--- config.mk ---
export PLATFORM = asap7
export DESIGN_NAME = router_pkt_tx_flat
export DESIGN_NICKNAME = d
export VERILOG_FILES = /design/src/rtl/router_pkt_tx_if.sv /design/src/rtl/router_pkt_tx.sv /design/src/flat_wrapper.sv
export SDC_FILE = /design/constraint.sdc
export NUM_CORES = 1
export LEC_CHECK = 0
export ABC_AREA = 1
export BUFFER_PORTS_ARGS = -buffer_cell BUFx2_ASAP7_75t_R
export CORE_UTILIZATION = 38
export CORNER = BC
export CTS_CLUSTER_SIZE = 20
export DETAILED_ROUTE_END_ITERATION = 10
export SLEW_MARGIN = 10
export SYNTH_ARGS = -nofsm -noshare
export SYNTH_HDL_FRONTEND = slang
export SYNTH_SLANG_ARGS = --single-unit
--- constraint.sdc ---
# times in ps, capacitances in fF
create_clock -name clk -period 220 [get_ports clk]
set_input_delay 55 -clock clk [delete_from_list [all_inputs] [get_ports clk]]
set_output_delay 55 -clock clk [all_outputs]
set_load 1 [all_outputs]
--- src/rtl/router_pkt_tx_if.sv ---
// router_pkt_tx_if -- bundles every non-clock/reset signal of the packet
// transmitter into one interface.
//   slave  : transmitter view (burst request, payload stream and credit
//            return in; packet/strobe, status and credits out)
//   master : driver/consumer view, the mirror image of slave
interface router_pkt_tx_if #(
  parameter int CREDIT_W = 3
);
  logic                tx_start;
  logic [1:0]          tx_dest;
  logic [3:0]          tx_len;
  logic                tx_busy;
  logic                in_valid;
  logic [7:0]          in_data;
  logic                in_ready;
  logic                credit_return;
  logic [9:0]          packet;
  logic                fifo_wr_en;
  logic [CREDIT_W-1:0] credits;
  logic                tx_done;
  logic                credit_err;

  modport master (
    output tx_start, tx_dest, tx_len, in_valid, in_data, credit_return,
    input  tx_busy, in_ready, packet, fifo_wr_en, credits, tx_done, credit_err
  );

  modport slave (
    input  tx_start, tx_dest, tx_len, in_valid, in_data, credit_return,
    output tx_busy, in_ready, packet, fifo_wr_en, credits, tx_done, credit_err
  );
endinterface

--- src/rtl/router_pkt_tx.sv ---
// router_pkt_tx -- frames a burst of payload bytes into 10-bit packets
// (header, data beats, tail) and writes them into the downstream router FIFO,
// one fifo_wr_en strobe per packet, gated by a credit counter.
// Ports:
//   clk   : system clock, rising edge
//   n_rst : asynchronous active-low reset
//   bus   : router_pkt_tx_if.slave
//           tx_start/tx_dest/tx_len  burst request (sampled in IDLE only)
//           tx_busy                  FSM not in IDLE
//           in_valid/in_data/in_ready payload byte handshake
//           credit_return            one FIFO entry drained downstream
//           packet/fifo_wr_en        registered FIFO write
//           credits                  free downstream entries
//           tx_done                  pulse with the tail write
//           credit_err               sticky credit overflow flag
// Packet type in packet[9:8]: 10 header, 01 data, 11 tail data.
module router_pkt_tx #(
  parameter int FIFO_DEPTH = 4,
  parameter int CREDIT_W   = 3
) (
  input logic             clk,
  input logic             n_rst,
  router_pkt_tx_if.slave  bus
);

  localparam logic [CREDIT_W-1:0] CREDITS_FULL = CREDIT_W'(FIFO_DEPTH);

  typedef enum logic [1:0] {
    IDLE,
    HDR,
    DATA
  } state_t;

  state_t              state;
  logic [1:0]          dest_q;
  logic [3:0]          len_q;
  logic [3:0]          beat_cnt;
  logic [CREDIT_W-1:0] credits_q;
  logic [9:0]          packet_q;
  logic                wr_q;
  logic                done_q;
  logic                err_q;

  logic has_credit;
  logic in_ready_c;
  logic emit_hdr;
  logic emit_data;
  logic emit;

  // Emission is gated by the registered credit count only, so a credit
  // returned in the same cycle cannot enable a write.
  // NOTE: every signal assigned in always_comb gets a value on every path;
  // the plain full assignments here cannot infer a latch.
  always_comb begin
    has_credit = (credits_q != '0);
    in_ready_c = (state == DATA) && has_credit;
    emit_hdr   = (state == HDR) && has_credit;
    emit_data  = in_ready_c && bus.in_valid;
    emit       = emit_hdr || emit_data;
  end

  // NOTE: all state below uses non-blocking assignments so every register
  // samples the pre-edge values, regardless of statement order.
  always_ff @(posedge clk or negedge n_rst) begin
    if (!n_rst) begin
      state     <= IDLE;
      dest_q    <= '0;
      len_q     <= '0;
      beat_cnt  <= '0;
      credits_q <= CREDITS_FULL;
      packet_q  <= '0;
      wr_q      <= 1'b0;
      done_q    <= 1'b0;
      err_q     <= 1'b0;
    end else begin
      wr_q   <= emit;
      done_q <= 1'b0;

      // Emission and return in the same cycle cancel out.
      case ({emit, bus.credit_return})
        2'b10: credits_q <= credits_q - 1'b1;
        2'b01: begin
          if (credits_q == CREDITS_FULL) begin
            err_q <= 1'b1;
          end else begin
            credits_q <= credits_q + 1'b1;
          end
        end
        default: ;
      endcase

      case (state)
        IDLE: begin
          if (bus.tx_start) begin
            dest_q   <= bus.tx_dest;
            len_q    <= bus.tx_len;
            beat_cnt <= '0;
            state    <= HDR;
          end
        end
        HDR: begin
          if (emit_hdr) begin
            packet_q <= {2'b10, 2'b00, dest_q, len_q};
            state    <= DATA;
          end
        end
        DATA: begin
          if (emit_data) begin
            if (beat_cnt == len_q) begin
              packet_q <= {2'b11, bus.in_data};
              done_q   <= 1'b1;
              state    <= IDLE;
            end else begin
              packet_q <= {2'b01, bus.in_data};
              beat_cnt <= beat_cnt + 1'b1;
            end
          end
        end
        default: state <= IDLE;
      endcase
    end
  end

  assign bus.tx_busy    = (state != IDLE);
  assign bus.in_ready   = in_ready_c;
  assign bus.packet     = packet_q;
  assign bus.fifo_wr_en = wr_q;
  assign bus.credits    = credits_q;
  assign bus.tx_done    = done_q;
  assign bus.credit_err = err_q;

endmodule

--- src/flat_wrapper.sv ---
// flat-port wrapper written by rule: the top's interface ports become plain ports
module router_pkt_tx_flat 
#(
  parameter int FIFO_DEPTH = 4,
  parameter int CREDIT_W   = 3
)
  (clk, n_rst, bus_tx_start, bus_tx_dest, bus_tx_len, bus_in_valid, bus_in_data, bus_credit_return, bus_tx_busy, bus_in_ready, bus_packet, bus_fifo_wr_en, bus_credits, bus_tx_done, bus_credit_err);
  router_pkt_tx_if #(.CREDIT_W(CREDIT_W)) bus_i ();
  input logic clk;
  input logic n_rst;
  input wire logic [$bits(bus_i.tx_start)-1:0] bus_tx_start;
  input wire logic [$bits(bus_i.tx_dest)-1:0] bus_tx_dest;
  input wire logic [$bits(bus_i.tx_len)-1:0] bus_tx_len;
  input wire logic [$bits(bus_i.in_valid)-1:0] bus_in_valid;
  input wire logic [$bits(bus_i.in_data)-1:0] bus_in_data;
  input wire logic [$bits(bus_i.credit_return)-1:0] bus_credit_return;
  output wire logic [$bits(bus_i.tx_busy)-1:0] bus_tx_busy;
  output wire logic [$bits(bus_i.in_ready)-1:0] bus_in_ready;
  output wire logic [$bits(bus_i.packet)-1:0] bus_packet;
  output wire logic [$bits(bus_i.fifo_wr_en)-1:0] bus_fifo_wr_en;
  output wire logic [$bits(bus_i.credits)-1:0] bus_credits;
  output wire logic [$bits(bus_i.tx_done)-1:0] bus_tx_done;
  output wire logic [$bits(bus_i.credit_err)-1:0] bus_credit_err;
  assign bus_i.tx_start = bus_tx_start;
  assign bus_i.tx_dest = bus_tx_dest;
  assign bus_i.tx_len = bus_tx_len;
  assign bus_i.in_valid = bus_in_valid;
  assign bus_i.in_data = bus_in_data;
  assign bus_i.credit_return = bus_credit_return;
  assign bus_tx_busy = bus_i.tx_busy;
  assign bus_in_ready = bus_i.in_ready;
  assign bus_packet = bus_i.packet;
  assign bus_fifo_wr_en = bus_i.fifo_wr_en;
  assign bus_credits = bus_i.credits;
  assign bus_tx_done = bus_i.tx_done;
  assign bus_credit_err = bus_i.credit_err;
  router_pkt_tx #(.FIFO_DEPTH(FIFO_DEPTH), .CREDIT_W(CREDIT_W)) u_core (.clk(clk), .n_rst(n_rst), .bus(bus_i));
endmodule
--- asap7_excerpts/config.mk ---
# Excerpt of asap7/config.mk
# A value set with ?= is a default, which the design's own settings replace.
export DONT_USE_CELLS          = *x1p*_ASAP7* *xp*_ASAP7*
export DONT_USE_CELLS          += SDF* ICG*
export PLACE_DENSITY ?= 0.60
export MIN_ROUTING_LAYER       ?= M2
export MIN_CLK_ROUTING_LAYER   ?= M4
export MAX_ROUTING_LAYER       ?= M7
--- asap7_excerpts/tech.lef ---
# Excerpt of asap7/lef/asap7_tech_1x_201209.lef
LAYER M1
  TYPE ROUTING ;
  DIRECTION VERTICAL ;
  PITCH 0.036 ;
  WIDTH 0.018 ;
END M1
LAYER M2
  TYPE ROUTING ;
  DIRECTION HORIZONTAL ;
  WIDTH 0.018 ;
  PITCH 0.045 0.036 ;
END M2
LAYER M3
  TYPE ROUTING ;
  DIRECTION VERTICAL ;
  PITCH 0.036 ;
  WIDTH 0.018 ;
END M3
LAYER M4
  TYPE ROUTING ;
  DIRECTION HORIZONTAL ;
  PITCH 0.048 ;
  WIDTH 0.024 ;
END M4
LAYER M5
  TYPE ROUTING ;
  DIRECTION VERTICAL ;
  PITCH 0.048 ;
  WIDTH 0.024 ;
END M5
LAYER M6
  TYPE ROUTING ;
  DIRECTION HORIZONTAL ;
  PITCH 0.064 ;
  WIDTH 0.032 ;
END M6
LAYER M7
  TYPE ROUTING ;
  DIRECTION VERTICAL ;
  PITCH 0.064 ;
  WIDTH 0.032 ;
  TYPE ROUTING ;
  DIRECTION VERTICAL ;
END M7
# Excerpt of asap7/lef/asap7sc7p5t_28_R_1x_220121a.lef
SITE asap7sc7p5t
  CLASS CORE ;
  SIZE 0.054 BY 0.270 ;
END asap7sc7p5t
--- asap7_excerpts/setRC.tcl ---
# Excerpt of asap7/setRC.tcl
# kohm/um and fF/um, for estimates until the routed wires are extracted.
set_layer_rc -layer M2 -resistance 4.62311E-02 -capacitance 1.84542E-01
set_layer_rc -layer M3 -resistance 3.63251E-02 -capacitance 1.53955E-01
set_layer_rc -layer M4 -resistance 2.03083E-02 -capacitance 1.89434E-01
set_layer_rc -layer M5 -resistance 1.93005E-02 -capacitance 1.71593E-01
set_layer_rc -layer M6 -resistance 1.18619E-02 -capacitance 1.76146E-01
set_layer_rc -layer M7 -resistance 1.25311E-02 -capacitance 1.47030E-01
set_wire_rc -signal -resistance 3.23151E-02 -capacitance 1.73323E-01
set_wire_rc -clock -resistance 5.13971E-02 -capacitance 1.44549E-01
--- asap7_excerpts/cells.lib ---
/* Parts of the Liberty data used for synthesis and timing (excerpt, values as in the source).
   Cells: for some kinds of gate, the type with the most total area after synthesis of the first
   run. It also covers part of the worst setup path after layout of the first run. Some of that
   path's arcs have their delay table, with only the index points near the path's slews and loads.
   All files have the units and conditions of the first. Everything else is left out. */
/* asap7/lib/NLDM/asap7sc7p5t_AO_RVT_FF_nldm_211120.lib.gz */
library (asap7sc7p5t_AO_RVT_FF_nldm_211120) {
  delay_model : table_lookup;
  capacitive_load_unit (1,ff);
  leakage_power_unit : "1pW";
  time_unit : "1ps";
  voltage_unit : "1V";
  nom_temperature : 0;
  nom_voltage : 0.77;
  operating_conditions (PVT_0P77V_0C) {
    process : 1;
    temperature : 0;
    voltage : 0.77;
  }
  cell (AO21x1_ASAP7_75t_R) {
    area : 0.08748;
    leakage_power () {
      value : 82.0151;
    }
    pin (Y) {
      direction : output;
      function : "(A1 * A2) + (B)";
    }
    pin (A1) {
      direction : input;
      capacitance : 0.620008;
    }
    pin (A2) {
      direction : input;
      capacitance : 0.634173;
    }
    pin (B) {
      direction : input;
      capacitance : 0.634463;
    }
  }
}
/* asap7/lib/NLDM/asap7sc7p5t_INVBUF_RVT_FF_nldm_220122.lib.gz */
library (asap7sc7p5t_INVBUF_RVT_FF_nldm_211120) {
  lu_table_template (delay_template_7x7_x1) {
    variable_1 : input_net_transition;
    variable_2 : total_output_net_capacitance;
  }
  cell (BUFx2_ASAP7_75t_R) {
    area : 0.0729;
    pin (Y) {
      direction : output;
      function : "A";
      timing () {
        related_pin : "A";
        timing_sense : positive_unate;
        timing_type : combinational;
        cell_rise (delay_template_7x7_x1) {
          index_1 ("5, 10, 20");
          index_2 ("1.44, 2.88");
          values ( \
            "12.833, 15.1458", \
            "14.375, 16.6819", \
            "17.1077, 19.4002" \
          );
        }
      }
    }
    pin (A) {
      direction : input;
      capacitance : 0.577042;
    }
  }
  cell (INVx1_ASAP7_75t_R) {
    area : 0.04374;
    leakage_power () {
      value : 32.6162;
    }
    pin (Y) {
      direction : output;
      function : "!A";
    }
    pin (A) {
      direction : input;
      capacitance : 0.683716;
    }
  }
}
/* asap7/lib/NLDM/asap7sc7p5t_SIMPLE_RVT_FF_nldm_211120.lib.gz */
library (asap7sc7p5t_SIMPLE_RVT_FF_nldm_250407) {
  lu_table_template (delay_template_7x7) {
    variable_1 : input_net_transition;
    variable_2 : total_output_net_capacitance;
  }
  cell (AND2x2_ASAP7_75t_R) {
    area : 0.08748;
    pin (Y) {
      direction : output;
      function : "(A * B)";
      timing () {
        related_pin : "A";
        timing_sense : positive_unate;
        timing_type : combinational;
        cell_rise (delay_template_7x7) {
          index_1 ("20, 40");
          index_2 ("1.44, 2.88");
          values ( \
            "17.3846, 19.9057", \
            "19.8962, 22.4671" \
          );
        }
      }
    }
    pin (A) {
      direction : input;
      capacitance : 0.565527;
    }
    pin (B) {
      direction : input;
      capacitance : 0.577011;
    }
  }
  cell (NAND3x2_ASAP7_75t_R) {
    area : 0.2916;
    pin (Y) {
      direction : output;
      function : "(!A) + (!B) + (!C)";
      timing () {
        related_pin : "A";
        timing_sense : negative_unate;
        timing_type : combinational;
        cell_rise (delay_template_7x7) {
          index_1 ("10, 20");
          index_2 ("2.88, 5.76");
          values ( \
            "11.1313, 15.2641", \
            "14.1875, 18.5609" \
          );
        }
      }
    }
    pin (A) {
      direction : input;
      capacitance : 2.8911;
    }
    pin (B) {
      direction : input;
      capacitance : 2.82094;
    }
    pin (C) {
      direction : input;
      capacitance : 2.6173;
    }
  }
  cell (NOR2x1_ASAP7_75t_R) {
    area : 0.08748;
    cell_leakage_power : 45.8729;
    leakage_power () {
      value : 45.8729;
    }
    pin (Y) {
      direction : output;
      function : "(!A * !B)";
    }
    pin (A) {
      direction : input;
      capacitance : 1.08944;
    }
    pin (B) {
      direction : input;
      capacitance : 1.10419;
    }
  }
  cell (XOR2x2_ASAP7_75t_R) {
    area : 0.16038;
    cell_leakage_power : 157.72;
    leakage_power () {
      value : 157.72;
    }
    pin (Y) {
      direction : output;
      function : "(A * !B) + (!A * B)";
    }
    pin (A) {
      direction : input;
      capacitance : 0.995826;
    }
    pin (B) {
      direction : input;
      capacitance : 1.08174;
    }
  }
}
/* asap7/lib/NLDM/asap7sc7p5t_SEQ_RVT_FF_nldm_220123.lib */
library (asap7sc7p5t_SEQ_RVT_FF_nldm_220123) {
  lu_table_template (delay_template_7x7) {
    variable_1 : input_net_transition;
    variable_2 : total_output_net_capacitance;
  }
  cell (DFFASRHQNx1_ASAP7_75t_R) {
    area : 0.37908;
    leakage_power () {
      value : 190.671;
    }
    pin (QN) {
      direction : output;
      function : "IQN";
      timing () {
        related_pin : "CLK";
        timing_sense : non_unate;
        timing_type : rising_edge;
        cell_fall (delay_template_7x7) {
          index_1 ("10, 20, 40");
          index_2 ("0.72, 1.44");
          values ( \
            "38.0546, 41.9779", \
            "40.8568, 44.7739", \
            "45.0069, 48.9207" \
          );
        }
      }
    }
    pin (CLK) {
      direction : input;
      capacitance : 0.503152;
    }
    pin (D) {
      direction : input;
      capacitance : 0.623429;
    }
    pin (RESETN) {
      direction : input;
      capacitance : 0.802909;
    }
    pin (SETN) {
      direction : input;
      capacitance : 1.16446;
    }
    ff (IQN,IQNN) {
      clear : "!SETN";
      clocked_on : "CLK";
      next_state : "!D";
      preset : "!RESETN";
    }
  }
}
Use of the excerpt's cells after synthesis of the first run
{"lib_cell": "DFFASRHQNx1", "n": 28, "total_area_um2": 10.614}
{"lib_cell": "NOR2x1", "n": 34, "total_area_um2": 2.974}
{"lib_cell": "AO21x1", "n": 22, "total_area_um2": 1.925}
{"lib_cell": "INVx1", "n": 27, "total_area_um2": 1.181}
{"lib_cell": "XOR2x2", "n": 7, "total_area_um2": 1.123}
{"lib_cell": "AND2x2", "n": 4, "total_area_um2": 0.350}
{"lib_cell": "BUFx2", "n": 2, "total_area_um2": 0.146}
{"lib_cell": "types not in the excerpt (17)", "n": 51, "total_area_um2": 5.861}
{"lib_cell": "total", "n": 175, "total_area_um2": 24.174}

Cell delays on the worst setup path of the routed design of the first run
With extracted wires. A load is pins plus wire; the timer also models wire resistance, so a delay can differ from the table's value at that load.
{"block": "layout_path_start", "kind": "register -> output", "launch_clk_at_ps": 37.8}
{"lib_cell": "DFFASRHQNx1", "arc": "CLK->QN", "edges": "rise->fall", "wire_delay_in_ps": 0.0, "input_slew_ps": 34.8, "output_load_fF": 1.43, "arc_delay_ps": 47.7, "t_out_ps": 85.5}
{"lib_cell": "BUFx3", "arc": "A->Y", "edges": "fall->fall", "wire_delay_in_ps": 0.1, "input_slew_ps": 18.9, "output_load_fF": 6.33, "arc_delay_ps": 21.0, "t_out_ps": 106.6}
{"lib_cell": "NAND3x2", "arc": "A->Y", "edges": "fall->rise", "wire_delay_in_ps": 0.7, "input_slew_ps": 14.7, "output_load_fF": 4.00, "arc_delay_ps": 14.0, "t_out_ps": 121.3}
{"lib_cell": "AND2x2", "arc": "A->Y", "edges": "rise->rise", "wire_delay_in_ps": 0.6, "input_slew_ps": 26.1, "output_load_fF": 1.79, "arc_delay_ps": 18.7, "t_out_ps": 140.6}
{"lib_cell": "BUFx2", "arc": "A->Y", "edges": "rise->rise", "wire_delay_in_ps": 0.1, "input_slew_ps": 9.8, "output_load_fF": 1.10, "arc_delay_ps": 13.7, "t_out_ps": 154.5}
{"block": "layout_path_end", "arrival_time_ps": 154.5, "required_time_ps": 165.0, "setup_slack_ps": 10.5}

==> results.tsv, run 1 <==
metric	value	unit
outcome	complete, no violations	
cp_data_required_time	165	ps
root_buffer	BUFx2	
cts.sinks	28	
htreeDepth	1	
drv_cap	0	
switching_power	543.7	µW
drtIter0Drc	27	
ys_warn_count	1	
ys_types	24	
synth_area_per_cell	0.1381	µm²
skew	4.332	ps
p_leak	14.13	nW
drt-pass1-iter-count	2	
ir_drop	6931	µV
core	62.15	µm²
hold_viol	0	
first_global_vias	1517	
postSynthCellCount	175	
end_kind	output port	
grt_max_degree	29	
clock_latency	39	ps
fin_nets	265	
swShare	43.20	%
p_per_area	41590	nW/µm²
port_buffers	36	
grt_use_total	5.022	%
layout_common_cells	BUFx2 (39), NOR2x1 (34), DFFASRHQNx1 (28), TIEHIx1 (28), INVx1 (27)	
clock.fmax	4772	MHz
wl_m3	170	µm
drv_slew	0	
ys_seq_elements	28	
worstHoldPathType	input port to async pin	
die-area	99.50	µm²
totalWireLength	384	µm
p_clk_share	6.4	%
grt_pass1_wl	659	µm
min_period	209.5	ps
rsz0062_at_grt	false	
wl_per_cell	1.267	µm
place_congestion	0.5442	
wl_m4	19	µm
drc	0	
drive_gt1_share	30.61	%
hold_slack	21.93	ps
relSlewSlack	69.54	%
arrival	155	ps
start_util	38.89	%
die_w	9.975	µm
worstSetupPathType	flip-flop to output port	
cp_max_fo	4	
num_rows	29	
cts_made_buffers	3	
cts.reportedPaths.clkPinSlew	35	ps
p_comb_share	61.2	%
seq_power_share	32.4	%
wl_m2	171	µm
cts_tree	built	
vias_per_cell	5.277	
tns	0	ps
worstMarginPinSlew	97.47	ps
finalPower	1.259	mW
finalCritPeriodShare	95.25	%
die_y	9.975	µm
setup_viol	0	
final_common_cell	BUFx2	
power.internal	715.0	µW
postRouteAntennaNets	0	
ys_seq_area_share	43.91	%
antenna_cells	0	
area_delta_synth_final	25.21	%
cp-start-kind	flip-flop	
dp_hpwl	305.5	µm
clock_path_buffers	2	
overflow	0	
io_pins	37	
vias	1599	
synth_area	24.17	µm²
-- sequential cells by signal, summed over array words and instances (netlist names) --
name and count:
u_core.state 2, u_core.dest_q 2, u_core.bus.packet 10, u_core.bus.tx_done 1, u_core.bus.fifo_wr_en 1, u_core.bus.credit_err 1, u_core.bus.credits 3, u_core.len_q 4
u_core.beat_cnt 4
-- per-stage QoR --
stage	instance area (µm²)	cells	worst slack [ps]	util, %
after floorplan	25.35	202	31.14	-
after detailed placement	29.50	295	22.76	47.45
final	30.27	303	10.45	48.70
after CTS	30.14	303	4.818	48.49
after global placement	29.50	295	24.32	47.45
after global routing	30.27	303	3.208	48.70
-- per-layer routing --
| layer | share of wire [%] | track usage [%] | vias up |
|---|---|---|---|
| M1 | - | - | 655 |
| M2 | 45 | 11.83 | 858 |
| M3 | 44 | 9.286 | 58 |
| M4 | 4.9 | 1.191 | 28 |
| M5 | 6.0 | 2.356 | 0 |
| M6 | 0 | 0 | 0 |
| M7 | 0 | 0 | - |
-- final timing paths --
check / startpoint / to / cells after the start / slack [ps]
hold reg to reg: u_core.bus.packet[8] / u_core.bus.packet[8] / 1 / 41
setup / recovery: u_core.bus.credits[1] / bus_in_ready / 4 / 10
setup reg to reg: u_core.bus.credits[0] / u_core.beat_cnt[2] / 8 / 16
min in group clk: bus_tx_len[1] / u_core.len_q[1] / 2 / 24
hold / removal: n_rst / u_core.bus.packet[6] / 1 / 22
max in group asynchronous: n_rst / u_core.bus.credits[2] / 1 / 153
-- critical path: stages, from the launching register on --
cell	delay (ps)
DFFASRHQNx1	48
BUFx3	21
NAND3x2	14
AND2x2	19
BUFx2	14
-- logic make-up after synthesis --
logic type | share of synthesized area (%)
simple gates | 24.25
buf+inv | 8.142
xor+xnor | 4.644
compound gates | 18.88
other cells | 0.1809
flops | 43.91
-- Yosys cell counts --
master | count | area share, %
NOR2x1 | 34 | 12
DFFASRHQNx1 | 28 | 44
INVx1 | 27 | 4.9
AO21x1 | 22 | 8.0
AOI21x1 | 9 | 4.3
NAND2x1 | 8 | 2.9
XOR2x2 | 7 | 4.6
OAI21x1 | 6 | 2.9
AND2x2 | 4 | 1.4
OA21x2 | 4 | 1.7
BUFx6f | 3 | 1.8
NAND2x2 | 3 | 1.8
NOR2x2 | 3 | 1.8
AND3x1 | 2 | 0.72
AO32x1 | 2 | 0.97
BUFx2 | 2 | 0.60
INVx3 | 2 | 0.60
NAND3x1 | 2 | 1.3
NOR3x1 | 2 | 1.3
AND2x4 | 1 | 0.60
AO21x2 | 1 | 0.42
AOI22x1 | 1 | 0.60
INVx2 | 1 | 0.24
TIEHIx1 | 1 | 0.18
-- final cells by class --
cell class | instances | area [µm²]
fill | 378 | 31.89
multi-input combinational | 111 | 11.68
sequential | 28 | 10.61
timing repair buffer | 44 | 3.383
tap | 58 | 1.691
inverter | 30 | 1.385
tie | 28 | 1.225
clock buffer | 3 | 0.2187
clock inverter | 1 | 0.07290
-- repair_timing --
action | CTS | global route
resized for setup | 0 | 1
hold buffers | 0 | 0
setup endpoints to repair | 1 | 1
setup buffers | 4 | 0
-- power by group through the flow --
stage / clock network, mW / logic [mW] / registers, mW
finish: 0.0808 / 0.770 / 0.408
global route: 0.0881 / 0.811 / 0.414
detailed placement: 0 / 0.740 / 0.427
CTS: 0.0835 / 0.775 / 0.406
floorplan: 0 / 0.643 / 0.406
global placement: 0 / 0.737 / 0.427
No activity file was read; power rests on OpenSTA's default activity.
==> run 2, diff against run 1 <==
Settings changed: PLACE_DENSITY set to 0.7.
==> run 2 against run 1 <==
Compared with the run above:
- power about the same
- sequential power down 1%
- critical path type unchanged
- sequential share of layout area about the same
- routed wire length down 2.3%
- final cell count up 0.33%
- final area about the same
- first-iteration DRC count down 37%
- critical path depth unchanged
- setup slack worse by 1.5 ps
- count of clock-buffer cells in the layout unchanged
==> results.tsv, run 2 (synthesis results as in run 1) <==
metric	value	unit
swShare	43.19	%
io_pins	37	
grt_max_degree	29	
tns	0	ps
antenna_cells	0	
multiInputGateArea	11.68	µm²
worstSetupPathType	flip-flop to output port	
postLayoutCellArea	30.30	µm²
die_w	9.975	µm
place_congestion	0.5228	
wl_per_cell	1.234	µm
drt-pass1-iter-count	2	
drive_gt1_share	30.89	%
final_common_cell	BUFx2	
vias	1562	
end_kind	output port	
drv_slew	0	
relSlewSlack	71.55	%
grt_pass1_wl	675	µm
ir_drop	7731	µV
p_clk_share	6.4	%
cp_max_fo	5	
port_buffers	36	
htreeDepth	1	
totalWireLength	375	µm
clock.fmax	4739	MHz
arrival	156	ps
switching_power	543.6	µW
worstMarginPinSlew	91.03	ps
cts_tree	built	
hold_buffers	0	
die_y	9.975	µm
p_leak	14.10	nW
cts.sinks	28	
clock_latency	39	ps
p_comb_share	61.6	%
fillers	365	
p_per_area	41550	nW/µm²
power.internal	715.2	µW
placed_area	29.52	µm²
outcome	complete, no violations	
seq_area	10.61	µm²
dp.cells	296	
dp_hpwl	307.4	µm
area_delta_synth_final	25.33	%
die-area	99.50	µm²
seq_power_share	32.0	%
fin_nets	266	
skew	4.401	ps
first_global_vias	1584	
worstHoldPathType	input port to async pin	
clock_path_buffers	2	
drtIter0Drc	17	
num_rows	29	
drc	0	
cp_data_required_time	165	ps
root_buffer	BUFx2	
grt_use_total	5.128	%
core	62.15	µm²
postRouteAntennaNets	0	
vias_per_cell	5.138	
cts.reportedPaths.clkPinSlew	36	ps
layout_common_cells	BUFx2 (39), NOR2x1 (34), DFFASRHQNx1 (28), TIEHIx1 (28), INVx1 (27)	
rsz0062_at_grt	false	
instances_no_fill	304	
setup_viol	0	
finalCritPeriodShare	95.92	%
drv_cap	0	
largest_reg_flops	10	
hold_viol	0	
cp-start-kind	flip-flop	
overflow	0	
start_util	38.89	%
min_period	211.0	ps
rrSetupSlack	18	ps
cts_made_buffers	3	
-- run 2: changes by cell type in the layout (fill, tap and decap cells not counted) --
cell	previous run	this run
BUFx6f	1	0
BUFx3	7	9
-- run 2: timing repair --
| action | in CTS | in global routing |
|---|---|---|
| setup endpoints to repair | 1 | 1 |
| gates resized for setup | 0 | 1 |
| setup buffers | 4 | 0 |
-- run 2: path summary, 6_finish.rpt --
check | start | end | cells after the start
worst max-delay path | u_core.state[1] | bus_in_ready | 4
worst min-delay path | n_rst | u_core.len_q[2] | 1
worst max register to register | u_core.bus.credits[0] | u_core.beat_cnt[2] | 8
worst min register to register | u_core.bus.packet[8] | u_core.bus.packet[8] | 1
max in group asynchronous | n_rst | u_core.bus.credits[2] | 1
min in group clk | bus_tx_len[2] | u_core.len_q[2] | 2
-- run 2: critical path: stages, from the launching register on --
cell	delay (ps)
DFFASRHQNx1	49
BUFx3	20
NOR2x2	14
AND2x2	20
BUFx2	14
-- run 2: area by class of cell --
type / count / area share, %
Clock buffer: 3 / 0.7218
Clock inverter: 1 / 0.2406
Inverter: 30 / 4.572
Multi-Input combinational cell: 111 / 38.55
Sequential cell: 28 / 35.03
Tap cell: 58 / 5.582
Tie cell: 28 / 4.042
Timing Repair Buffer: 45 / 11.26
-- run 2: power groups by stage --
stage | registers, mW | clock network (mW) | logic [mW]
floorplan | 0.406 | 0 | 0.643
global placement | 0.422 | 0 | 0.739
detailed placement | 0.422 | 0 | 0.745
CTS | 0.401 | 0.0820 | 0.779
global route | 0.410 | 0.0857 | 0.818
finish | 0.403 | 0.0802 | 0.776
-- run 2: metrics by stage --
| stage | worst slack [ps] | hold slack (ps) | total power, mW | util, % |
|---|---|---|---|---|
| 6_report | 8.970 | 23.06 | 1.259 | 48.75 |
| 5_1_grt | 1.892 | 22.99 | 1.314 | 48.75 |
| 4_1_cts | 4.173 | 24.44 | 1.262 | 48.53 |
| 3_5_place_dp | 23.90 | 38.91 | 1.167 | 47.50 |
| 3_3_place_gp | 24.85 | 39.41 | 1.161 | 47.50 |
| 2_1_floorplan | 31.14 | 29.21 | 1.049 | - |
-- run 2: routing by layer --
layer	up-vias	GRT usage (%)	routed length (µm)
M1	657	-	-
M5	0	2.742	25
M7	-	0	0
M2	805	11.50	152
M6	0	0	0
M3	70	9.855	173
M4	30	1.027	23
==> run 3, diff against run 2 <==
Clock period 220 ps to 218 ps, I/O delays scaled along.
==> run 3 against run 2 <==
Compared with the run above:
- final cell count is 0.33% higher
- final area rose by 0.63%
- combinational power increased by 2%
- largest power group unchanged
- hold slack better by 0.72 ps
- core utilization grew 0.30 points
- sequential share of layout area fell by 0.22 points
- routed wire length grew 1.6%
- register-to-register slack got worse by 3 ps
==> results.tsv, run 3 (synthesis results as in run 1) <==
metric	value	unit
fin_ws	9.535	ps
cts_tree	built	
tns	0	ps
final_common_cell	BUFx2	
cts.reportedPaths.clkPinSlew	35	ps
grt_max_degree	29	
seq_area	10.61	µm²
multiInputGateArea	11.68	µm²
placed_area	29.52	µm²
die_w	9.975	µm
io_pins	37	
finalCritPeriodShare	95.63	%
finalPower	1.293	mW
place_congestion	0.5220	
cp_data_required_time	164	ps
first_global_vias	1596	
clock_latency	38	ps
area_delta_synth_final	26.11	%
relSlewSlack	71.96	%
drtIter0Drc	19	
clock_path_buffers	2	
drive_gt1_share	31.17	%
worstHoldPathType	input port to async pin	
power.internal	743.8	µW
port_buffers	36	
postLayoutCellArea	30.49	µm²
worstPathBufferInverterCount	2	
start_util	38.89	%
die_y	9.975	µm
dp_hpwl	306	µm
p_clk_share	7.4	%
vias	1607	
fillers	341	
p_leak	14.28	nW
htreeDepth	1	
hold_viol	0	
crit_slowest_cell	DFFASRHQNx1	
drt-pass1-iter-count	2	
hold_buffers	0	
largest_reg_flops	10	
rsz0062_at_grt	false	
swShare	42.47	%
cp_cell_sequence	BUFx3 -> NAND3x2 -> AND2x2 -> BUFx2	
core	62.15	µm²
antenna_cells	0	
dp_slack	21.13	ps
die-area	99.50	µm²
outcome	complete, no violations	
root_buffer	BUFx2	
skew	3.755	ps
cts.sinks	28	
switching_power	549.1	µW
num_rows	29	
ir_drop	7131	µV
seq_power_share	31.5	%
crit_family	flip-flops	
cts_made_buffers	3	
min_period	208.5	ps
clock.fmax	4797	MHz
totalWireLength	381	µm
layout_common_cells	BUFx2 (39), NOR2x1 (34), DFFASRHQNx1 (28), TIEHIx1 (28), INVx1 (27)	
drv_cap	0	
arrival	154	ps
worstMarginPinSlew	89.74	ps
fin_nets	267	
worstSetupPathType	flip-flop to output port	
max_stage_delay	48	ps
end_kind	output port	
cp_max_fo	4	
setup_viol	0	
wl_per_cell	1.249	µm
drv_slew	0	
drc	0	
p_comb_share	61.1	%
grt_pass1_wl	678	µm
grt_use_total	5.115	%
vias_per_cell	5.269	
overflow	0	
p_per_area	42410	nW/µm²
cp-start-kind	flip-flop	
postRouteAntennaNets	0	
hold_slack	23.78	ps
-- run 3: changes by cell type in the layout (fill, tap and decap cells not counted), sizes merged --
cell,change
BUF,+2
INV,-1
-- run 3: area by class of cell --
| type | count | share of cell area (%) |
|---|---|---|
| multi-input cells | 111 | 38.31 |
| flip-flops and latches | 28 | 34.82 |
| tie cells | 28 | 4.017 |
| inverters | 30 | 4.543 |
| clock buffers | 4 | 1.291 |
| repair buffers | 46 | 11.48 |
| well taps | 58 | 5.548 |
-- run 3: power by group through the flow --
stage               Clock, mW  Combinational, mW  Sequential, mW
finish                 0.0959              0.790           0.407
detailed placement          0              0.751           0.426
global placement            0              0.746           0.426
CTS                    0.0977              0.785           0.405
global route            0.103              0.830           0.414
floorplan                   0              0.649           0.410
-- run 3: path summary, 6_finish.rpt --
path                                       start                     to  slack [ps]  cells after the start
max reg2reg                u_core.bus.credits[0]     u_core.beat_cnt[2]          14                      8
min reg2reg                 u_core.bus.packet[8]   u_core.bus.packet[8]          39                      1
min                                        n_rst        u_core.len_q[3]          24                      1
min in group clk                  bus_tx_dest[0]       u_core.dest_q[0]          25                      2
max                        u_core.bus.credits[1]           bus_in_ready          10                      4
max in group asynchronous                  n_rst  u_core.bus.credits[2]         148                      1
-- run 3: timing repair --
action                     in CTS  in global routing
setup buffers                   4                  1
setup endpoints to repair       1                  1
gates resized for setup         0                  1
-- run 3: per-layer routing --
metal	wire, µm	GRT usage [%]	vias to the layer above
M7	0	0	-
M6	0	0	0
M5	21	2.399	0
M4	20	1.274	30
M3	187	10.52	62
M2	151	10.73	856
M1	-	-	659
-- run 3: per-stage QoR --
stage,utilization (%),cells
global route,49.05,305
finish,49.05,305
CTS,48.70,304
detailed placement,47.50,296
global placement,47.50,296
floorplan,-,202
-- run 3: worst register-to-register path, stage delays in order, from the launching register on --
cell and delay, ps:
DFFASRHQNx1 56, BUFx3 23, NAND2x2 15, INVx3 10
AOI21x1 18, NAND2x2 13, AOI22x1 32, AOI21x1 17
NOR2x2 8
